--- src/rtl/seq_pattern_tx.sv ---
// Serial pattern transmitter: accepts a WIDTH-bit word on valid/ready and shifts it out MSB-first.
// Define PARITY_EN to append one even-parity bit after each word.
module seq_pattern_tx #(
  parameter int WIDTH = 4,
  parameter int GAP   = 1
) (
  input  logic             clk,
  input  logic             rst,
  input  logic [WIDTH-1:0] data_in,
  input  logic             data_valid,
  output logic             data_ready,
  output logic             out,
  output logic             out_valid,
  output logic             busy,
  output logic             word_done
);

  localparam int MAXC = (WIDTH > GAP) ? WIDTH : GAP;
  localparam int CW   = (MAXC > 2) ? $clog2(MAXC) : 1;
  localparam logic [CW-1:0] W_LAST = CW'(WIDTH - 1);
  localparam logic [CW-1:0] G_LAST = CW'((GAP > 0) ? GAP - 1 : 0);

`ifdef PARITY_EN
  typedef enum logic [1:0] {S_IDLE = 2'd0, S_SHIFT = 2'd1, S_GAP = 2'd2, S_PAR = 2'd3} state_e;
`else
  typedef enum logic [1:0] {S_IDLE = 2'd0, S_SHIFT = 2'd1, S_GAP = 2'd2} state_e;
`endif

  state_e             state_q, state_d;
  logic [WIDTH-1:0]   shreg_q, shreg_d;
  logic [CW-1:0]      cnt_q, cnt_d;
  logic               out_q, out_d;
  logic               out_valid_q, out_valid_d;
  logic               busy_q, busy_d;
  logic               word_done_q, word_done_d;
  logic               data_ready_q, data_ready_d;
`ifdef PARITY_EN
  logic               par_q, par_d;
`endif
  logic               accept;

  // A word can only be accepted in IDLE or, with GAP=0, on the final bit of the previous word.
  assign accept = data_valid && data_ready_q;

  always_ff @(posedge clk) begin
    // NOTE: sequential state uses non-blocking assignments so every register samples pre-edge values.
    if (rst) begin
      state_q      <= S_IDLE;
      // NOTE: the shift register is an ordinary flop bank, so it is cleared with everything else.
      shreg_q      <= '0;
      cnt_q        <= '0;
      out_q        <= 1'b0;
      out_valid_q  <= 1'b0;
      busy_q       <= 1'b0;
      word_done_q  <= 1'b0;
      data_ready_q <= 1'b0;
`ifdef PARITY_EN
      par_q        <= 1'b0;
`endif
    end else begin
      state_q      <= state_d;
      shreg_q      <= shreg_d;
      cnt_q        <= cnt_d;
      out_q        <= out_d;
      out_valid_q  <= out_valid_d;
      busy_q       <= busy_d;
      word_done_q  <= word_done_d;
      data_ready_q <= data_ready_d;
`ifdef PARITY_EN
      par_q        <= par_d;
`endif
    end
  end

  always_comb begin
    // NOTE: every combinational output gets a default first so no path can infer a latch.
    state_d = state_q;
    shreg_d = shreg_q;
    cnt_d   = cnt_q;
`ifdef PARITY_EN
    par_d   = par_q;
`endif
    case (state_q)
      S_SHIFT: begin
        if (cnt_q != W_LAST) begin
          cnt_d   = cnt_q + 1'b1;
          shreg_d = shreg_q << 1;
        end else begin
`ifdef PARITY_EN
          state_d = S_PAR;
`else
          state_d = (GAP > 0) ? S_GAP : S_IDLE;
          cnt_d   = '0;
`endif
        end
      end
`ifdef PARITY_EN
      S_PAR: begin
        state_d = (GAP > 0) ? S_GAP : S_IDLE;
        cnt_d   = '0;
      end
`endif
      S_GAP: begin
        if (cnt_q == G_LAST) state_d = S_IDLE;
        else                 cnt_d   = cnt_q + 1'b1;
      end
      default: state_d = S_IDLE;
    endcase

    // Accepting a word overrides whatever the current word would have done next.
    if (accept) begin
      state_d = S_SHIFT;
      shreg_d = data_in;
      cnt_d   = '0;
`ifdef PARITY_EN
      par_d   = ^data_in;
`endif
    end
  end

  // Outputs are decoded from the next state and registered, so each appears the cycle the state is entered.
  always_comb begin
    out_d       = 1'b0;
    out_valid_d = 1'b0;
    word_done_d = 1'b0;
    busy_d      = (state_d != S_IDLE);
    case (state_d)
      S_SHIFT: begin
        out_d       = shreg_d[WIDTH-1];
        out_valid_d = 1'b1;
`ifndef PARITY_EN
        word_done_d = (cnt_d == W_LAST);
`endif
      end
`ifdef PARITY_EN
      S_PAR: begin
        out_d       = par_d;
        out_valid_d = 1'b1;
        word_done_d = 1'b1;
      end
`endif
      default: ;
    endcase
    data_ready_d = (state_d == S_IDLE) || ((GAP == 0) && word_done_d);
  end

  assign out        = out_q;
  assign out_valid  = out_valid_q;
  assign busy       = busy_q;
  assign word_done  = word_done_q;
  assign data_ready = data_ready_q;

endmodule

--- config.mk ---
export PLATFORM = ihp-sg13g2
export DESIGN_NAME = seq_pattern_tx
export DESIGN_NICKNAME = d
export VERILOG_FILES = /design/src/rtl/seq_pattern_tx.sv
export SDC_FILE = /design/constraint.sdc
export NUM_CORES = 1
export LEC_CHECK = 0
export BUFFER_PORTS_ARGS = -buffer_cell sg13g2_buf_2
export CAP_MARGIN = 20
export CORE_AREA = 18 18 81 84
export DETAILED_ROUTE_END_ITERATION = 16
export DIE_AREA = 0 0 99 102
export PLACE_DENSITY = 0.44
export RECOVER_POWER = 25
export SYNTH_ARGS = -nofsm -noshare
export SYNTH_HDL_FRONTEND = slang
export SYNTH_SLANG_ARGS = --single-unit
--- constraint.sdc ---
create_clock -name clk -period 1 [get_ports clk]
set_clock_uncertainty 0.05 [all_clocks]
set_input_delay 0.05 -clock clk [delete_from_list [all_inputs] [get_ports clk]]
set_output_delay 0.05 -clock clk [all_outputs]
set_load 0.005 [all_outputs]
# Word-level counts from Yosys, hierarchy flattened
# Index checks and enable logic that the tools add are counted.
# totals
word_cells	36
inputBits	7
reg_bits	13
out_inout_bits	5
# classes
bitwise	1
addsub	1
n_eq_ne	5
n_mux	12
n_reduce_logical	8
# ops
cell	count
two-way mux 2 bit	6
two-way mux 4 bit	3
one-hot mux 2 bit (2 select lines)	2
nonzero test 2 bit	3
equality test 2 x 1 -> 1 bit (second input constant)	2
equality test 2 bit (second input constant)	2
zero test 2 bit	2
adder 2 x 1 -> 2 bit (second input constant)	1
inequality test 2 bit (second input constant)	1
AND reduction 2 bit	1
OR reduction 2 bit	1
logical AND 1 bit	1
two-way mux 1 bit	1
inverter 1 bit	1

# Logic depth before layout (Yosys ltp)
# Gate-level depths: netlist of the first run.
# depth
ltp_word	7
mapped_depth	4
mapped_depth_nobuf	4

# Worst setup path after synthesis of the first run
# No wires, ideal clock.
# synth_timing
path_type	register to register
start	register, netlist name out_valid
end	register cnt_q[1]
stages_incl_launch_ff	5
required_time_ns	0.828
slack_ns	0.225
setup_ns	0.122
arrival_ns	0.603
period_less_slack_ns	0.775
path_buffers	0
path_cell_list	dfrbpq_1 -> nor2b_2 -> o21ai_1 -> xor2_1 -> nor2_1
# synth_rtl
element	line	source
to (signal assigned)	63	cnt_q <= cnt_d;
to (decl)	31	logic [CW-1:0] cnt_q, cnt_d;

==> results.txt, run 1 <==
The number of buffers and inverters on the critical path is 0. STA puts the critical path data required time at 1.00 ns. The initial antenna violation count is 0. The die covers 10100 um^2. The fill cell total of the finished layout came out at 288.

The initial core utilization came out at 25.0%. For this design, the slowest cell found on the critical path is sg13g2_dfrbpq_1. Global routing used 0% of the available Metal4 tracks. The detailed-route DRC error count is 0. The run finished with clean final reports. Clock tree synthesis inserted a total of 3 buffers. The final hold violation count came out at 0.

After detailed placement, the total cell area comes to 1150 um^2. The Metal3 wire length came out at 607 um. The final RePlAce weighted congestion is 0.451. The launch instance of the worst register-to-register path is out_valid$_SDFF_PP0_. The global-route wire length before repair is 2.44 mm. The relative contribution of the clock network to total power came out at 18.1%.

The final core utilization is 30.1%. For this run, global-route usage on Metal3 was measured as 3.23%. After layout, the design draws a total of 0.868 mW. By startpoint and endpoint, the worst setup path is classified as flip-flop to flip-flop. Summed over all layers, the routed wires come to 1.55 mm. The average instance in the mapped netlist occupies 18.5 um^2. The average wire per cell in the routed design is 19.4 um. The net switching share of the total power is 16.9%. The top fanout value on the critical path is 7. During placement, the flow inserted port buffers numbering 11. Summing all non-filler instances in the final layout gives an area of 1210 um^2. The routing layer with the top usage in global route is Metal2. Clock tree synthesis selected as its root buffer the cell sg13g2_buf_2.

Traced cell by cell, the critical path runs through nand2b_2 -> a21o_2 -> nor3_2 -> nor4_2. The relative slew slack came out at 93.7%. The power per standard cell area came out at 719 nW/um^2.

The row count is 17. In this run the vertical extent of the chip is 102 um. The routed layout has 384 vias.

The gate count after technology mapping came out at 54. The remaining global-route overflow came out at 0. The count of cell types in the netlist is 24. The HPWL after detailed placement came out at 1.24 mm. The level count of the clock H-tree is 1.

After clock tree synthesis, the clock-pin slew on the worst setup and hold paths is 0.07 ns. The critical path data arrival time is 0.84 ns. The remaining antenna violation count after routing came out at 0. The fraction of layout instances using a drive strength above 1 is 23.8%. STA classifies the critical path endpoint as a flip-flop. The number of primary I/O pins came out at 12. The final critical-path setup slack is 0.163 ns. The Metal2 track demand over resource came out at 6.58%. The final antenna diode count is 0.

The growth of design area from synthesis to finish is 20.5%. The area of the core came out at 4010 um^2. The final setup TNS came out at 0 ns. The post-synthesis register bit count is 11. The maximum number of buffers from clock root to sink is 2.

The number of setup violations in the final report came out at 0. The final count of pins violating max slew came out at 0. In the global route stage, overall resource usage came out at 2.37%. The power spent charging and discharging nets is 0.147 mW. At the pin with the least slew margin, the transition time is 0.157 ns. TritonCTS built the clock tree.

The later-pin clock latency in the skew report is 0.16 ns. Among cell families on the critical path, the largest total delay comes from flip-flops. The worst hold path belongs to the class input port to flip-flop. Sequential cells were found to cover 53.8% of the synthesized design area.

The count of clock tree sinks came out at 11. The wire length the detailed router placed on Metal2 is 946 um. The share of total power dissipated in sequential elements is 72.9%.

The leakage power is 176 nW. The cell-internal power is 0.721 mW. The share of power burned in combinational logic is 9.0%. The tapcell count came out at 0. Entering global routing, the biggest net connects 8 pins. The minimum period implied by the final worst setup slack came out at 0.837 ns. The routed length on Metal4 is 0 um. Static timing analysis puts the maximum clock frequency at 1200 MHz. The die extent in x is 99 um. After detailed routing, the number of vias per cell comes to 4.80. The worst setup path is launched from a flip-flop. The first detailed-routing pass ran for 3 iterations.

The via count of the first global-routing pass came to 408. For this run, the number of Yosys warnings is 1. The largest vdd supply drop came out at 1.71 mV. The startpoint identified for the worst hold timing path is rst. The max-fanout violation count was 0. The number of nets in the finished design came out at 88. The synthesized cell area came out at 1000 um^2. The delay contributed by the slowest stage of the critical path came out at 0.26 ns. The timing startpoint of the critical path is out_valid$_SDFF_PP0_. Setup repair after global routing left no endpoint under its margin. The share of the cycle needed by the critical path after routing came out at 83.7%. The violation count after the first detailed-routing iteration came out at 17. The total of max-cap violations came out at 0. Before CTS, the worst setup slack after placement is 0.174 ns.
## state kept, by name (all words and copies together), names as in the netlist
signal and flops:
busy 1, cnt_q 2, data_ready 1, out 1, out_valid 1, shreg_q 3, state_q 1, word_done 1
## cell usage after synthesis, drive strengths merged
cell / n / area, um^2
nor2b: 3 / 30.8
nand2b: 2 / 23.6
nand2: 5 / 39.9
a21o: 1 / 14.5
a21oi: 7 / 68.9
nand3: 3 / 27.2
dfrbpq: 11 / 539
inv: 1 / 5.44
xnor2: 1 / 14.5
tiehi: 1 / 7.26
a221oi: 1 / 14.5
nor4: 2 / 43.5
buf: 2 / 32.7
nor2: 4 / 29.0
and2: 2 / 18.1
nor3: 5 / 59.9
o21ai: 2 / 18.1
xor2: 1 / 14.5
## cell type report
class,instances,area [um^2],share of cell area [%]
clock buffers,3,27.2,2.26
repair buffers,14,132,11.0
clock inverters,1,5.44,0.451
tie cells,11,79.8,6.62
flip-flops and latches,11,539,44.7
inverters,1,5.44,0.451
multi-input cells,39,417,34.6
## stage by stage
stage | cells | hold WS [ns]
6_report | 80 | 0.00859
2_1_floorplan | 64 | 0.0527
5_1_grt | 80 | 0.00505
3_3_place_gp | 74 | 0.171
3_5_place_dp | 74 | 0.177
4_1_cts | 80 | 0.000738
## final timing paths
| kind | end | slack (ns) | cells after the start |
|---|---|---|---|
| max | shreg_q[2]$_SDFFE_PP0P_ | 0.16 | 4 |
| min | out$_SDFF_PP0_ | 0.009 | 2 |
| max reg2reg | shreg_q[2]$_SDFFE_PP0P_ | 0.16 | 4 |
| min reg2reg | out$_SDFF_PP0_ | 0.27 | 2 |
## kinds of logic after synthesis
group | synth area share, %
and+or+nand+nor | 27.2
AOI/OAI and AO/OA | 11.6
DFF | 53.8
buffers and inverters | 3.80
xor gates and xnor gates | 2.90
other | 0.725
## per-layer routing
metal,share of wire (%),up-vias
Metal1,-,235
Metal5,0,-
Metal3,39,0
Metal4,0,0
Metal2,61,149
## placed cells by master (no fill, tap or decap), types with 2 or more instances in the layout
cell type / count
sg13g2_buf_2: 10
sg13g2_nand3_1: 3
sg13g2_nor2_1: 4
sg13g2_a21oi_1: 6
sg13g2_dlygate4sd3_1: 2
sg13g2_nor3_2: 2
sg13g2_and2_1: 2
sg13g2_nor2b_1: 2
sg13g2_buf_1: 5
sg13g2_tiehi: 11
sg13g2_nor4_2: 2
sg13g2_inv_1: 2
sg13g2_nor3_1: 3
sg13g2_dfrbpq_1: 11
sg13g2_o21ai_1: 2
sg13g2_nand2_1: 4
## power groups by stage
stage	Clock (mW)	Sequential, mW	Combinational, mW
finish	0.157	0.632	0.0781
global route	0.185	0.632	0.0889
CTS	0.170	0.631	0.0809
detailed placement	0	0.644	0.0756
global placement	0	0.644	0.0751
floorplan	0	0.641	0.0566
## timing repair
action,in CTS,in global routing
endpoints found under the hold margin,2,0
setup buffers,0,0
hold buffers,2,0
endpoints found under the setup margin,0,0
gates resized for setup,0,0
(Power assumes the default switching activity.)
==> run 2, diff against run 1 <==
Clock period 1 ns to 0.8 ns, I/O delays scaled along.
==> run 2 against run 1 <==
Compared with the run above:
- sequential power is 25% higher
- flip-flop and latch count unchanged
- first-iteration DRC count decreased by 5.9%
- critical path type unchanged
- critical endpoint unchanged
- largest power group unchanged
==> results.txt, run 2 (same netlist as run 1, synthesis figures left out) <==
Outcome: completed (unchanged). The clock tree from TritonCTS was built (unchanged). The growth of design area from synthesis to finish is 27.5% (was 20.5%). The largest vdd supply drop is 4.91 mV (was 1.71 mV). The maximum number of buffers from clock root to sink came out at 2 (unchanged).

The flip-flop count of the largest register after layout was 3 (unchanged). Setup repair after global routing missed its margin: yes (was no). The CTS clock-pin slew for the worst setup and hold paths came out at 0.06 ns (was 0.07 ns). The power spent charging and discharging nets is 0.179 mW (was 0.147 mW).

The kind of start point of the critical path is a flip-flop (unchanged). The upper clock frequency limit came out at 1260 MHz (was 1200 MHz). The global-route usage over all layers is 2.42% (was 2.37%). The type of the tightest min-delay check is input port to flip-flop (unchanged). The data required time at the worst endpoint was 0.80 ns (was 1.00 ns). The floorplan die height is 102 um (unchanged). The leakage power is 173 nW (was 176 nW). The HPWL after detailed placement is 1.25 mm (was 1.24 mm).

The number of setup violations in the final report is 0 (unchanged). The final critical-path setup slack came out at 0.00633 ns (was 0.163 ns). The final antenna diode count came out at 0 (unchanged).

Commonest cells after routing, fill and taps aside: sg13g2_buf_2, sg13g2_tiehi, sg13g2_dfrbpq_1 (was sg13g2_dfrbpq_1, sg13g2_tiehi, sg13g2_buf_2). The die extent in x came to 99 um (unchanged). The share of the cycle needed by the critical path after routing came to 99.2% (was 83.7%).

The critical path data arrival time is 0.79 ns (was 0.84 ns). The share of power burned in combinational logic was 10.1% (was 9.0%). The total number of vias is 406 (was 384).

The count of buffers from port buffering is 11 (unchanged). The global-route wire length before repair is 2.51 mm (was 2.44 mm). The final routed wirelength across all metal layers came out at 1.57 mm (was 1.55 mm).

The average wire per cell in the routed design is 18.2 um (was 19.4 um). The library cell used most frequently in the layout, excluding fill and tap cells, is sg13g2_buf_2. The fraction of layout instances using a drive strength above 1 came out at 34.9% (was 23.8%). The power share of the sequential group is 72.6% (was 72.9%).

The endpoint type of the worst setup path was a flip-flop (unchanged). The launch instance of the worst register-to-register path is state_q[1]$_SDFF_PP0_ (was out_valid$_SDFF_PP0_). The final core utilization is 31.9% (was 30.1%). The area of the core is 4010 um^2 (unchanged). The top fanout value on the critical path was 4 (was 7). The die area came out at 10100 um^2 (unchanged). The final setup TNS is 0 ns (unchanged). The number of primary I/O pins is 12 (unchanged). The detailed-route DRC error count came out at 0 (unchanged). The number of buffers created by CTS came to 3 (unchanged). The fill cell total of the finished layout came out at 280 (was 288). The total of max-cap violations came to 0 (unchanged). The remaining antenna violation count after routing is 0 (unchanged).

The post-detailed-route via-to-cell ratio is 4.72 (was 4.80). The power per standard cell area came to 854 nW/um^2 (was 719 nW/um^2). The net switching share of the total power is 16.4% (was 16.9%). The count of clock tree sinks is 11 (unchanged). The post-CTS setup repair buffer count is 0 (unchanged).

The later-pin clock latency in the skew report came out at 0.16 ns (about the same). The cell-internal power came to 0.912 mW (was 0.721 mW). The relative contribution of the clock network to total power is 17.3% (was 18.1%). The timing startpoint of the critical path is state_q[1]$_SDFF_PP0_ (was out_valid$_SDFF_PP0_).

The class of the most critical setup path is flip-flop to flip-flop (unchanged). The final hold violation count is 0 (unchanged). The number of iterations in the first detailed-routing pass is 2 (was 3). The relative slew slack came out at 94.5% (was 93.7%).

Largest registers: shreg_q x3, cnt_q x2 (unchanged). The startpoint of the tightest hold check path is data_in[2] (was rst). The post-route worst hold slack came out at 0.0230 ns (was 0.00859 ns). The largest register by flop count is shreg_q (unchanged). The number of nets in the finished design came out at 94 (was 88). The remaining global-route overflow is 0 (unchanged).

The level count of the clock H-tree came out at 1 (unchanged). The library cell used as clock root buffer is sg13g2_buf_2 (unchanged). The initial core utilization came out at 25.0% (unchanged). The row count came out at 17 (unchanged). The final RePlAce weighted congestion came out at 0.451 (about the same). The tapcell count is 0 (unchanged). The slew at the pin closest to its max-slew limit came to 0.138 ns (was 0.157 ns). The final count of pins violating max slew came out at 0 (unchanged). The via count of the first global-routing pass came to 431 (was 408). The minimum period implied by the final worst setup slack is 0.794 ns (was 0.837 ns). The worst-case setup slack after placement is 0.00938 ns (was 0.174 ns). The violation count after the first detailed-routing iteration is 16 (was 17). The maximum number of pins on one net before global-route repair was 7 (was 8). The max-fanout violation count came out at 0 (unchanged). The initial antenna violation count was 0 (unchanged).
run 2: metrics by stage:
step / power (mW) / cell area (um^2) / std cells
detailed placement: 0.905 / 1190 / 80
CTS: 1.10 / 1260 / 86
global placement: 0.903 / 1190 / 80
floorplan: 0.871 / 1070 / 64
finish: 1.09 / 1280 / 86
global route: 1.14 / 1280 / 86
run 2: metal layers:
metal	track usage, %	wire length [um]
Metal5	0	0
Metal2	6.11	977
Metal4	0	0
Metal3	3.79	592
run 2: timing repair:
item / CTS / global route
hold buffers: 2 / 0
resized for setup: 3 / 4
setup endpoints to repair: 4 / 9
hold endpoints to repair: 2 / 0
pin swaps: 0 / 4
run 2: worst paths after layout:
check,to,depth (start not counted),slack [ns]
worst max-delay path,shreg_q[2]$_SDFFE_PP0P_,4,0.006
worst min-delay path,shreg_q[2]$_SDFFE_PP0P_,3,0.02
worst max register to register,shreg_q[2]$_SDFFE_PP0P_,4,0.006
worst min register to register,out$_SDFF_PP0_,2,0.27
run 2: cell type report:
| class | instances | area (um^2) | area share, % |
|---|---|---|---|
| flip-flops and latches | 11 | 544 | 42.6 |
| tie cells | 11 | 79.8 | 6.25 |
| clock buffers | 3 | 27.2 | 2.13 |
| multi-input cells | 39 | 430 | 33.7 |
| inverters | 1 | 5.44 | 0.426 |
| clock inverters | 1 | 5.44 | 0.426 |
| repair buffers | 20 | 185 | 14.5 |
run 2: power by group through the flow:
stage / Combinational [mW] / Sequential, mW / Clock, mW
finish: 0.110 / 0.793 / 0.188
global route: 0.124 / 0.793 / 0.218
CTS: 0.109 / 0.791 / 0.201
detailed placement: 0.102 / 0.803 / 0
global placement: 0.101 / 0.802 / 0
floorplan: 0.0707 / 0.801 / 0
run 2: worst max-delay path, cell delays in order (launching register included):
cell and delay, ns:
sg13g2_dfrbpq_1 0.19, sg13g2_nand2b_2 0.12, sg13g2_a21o_2 0.17, sg13g2_nor3_2 0.09, sg13g2_nor4_2 0.06
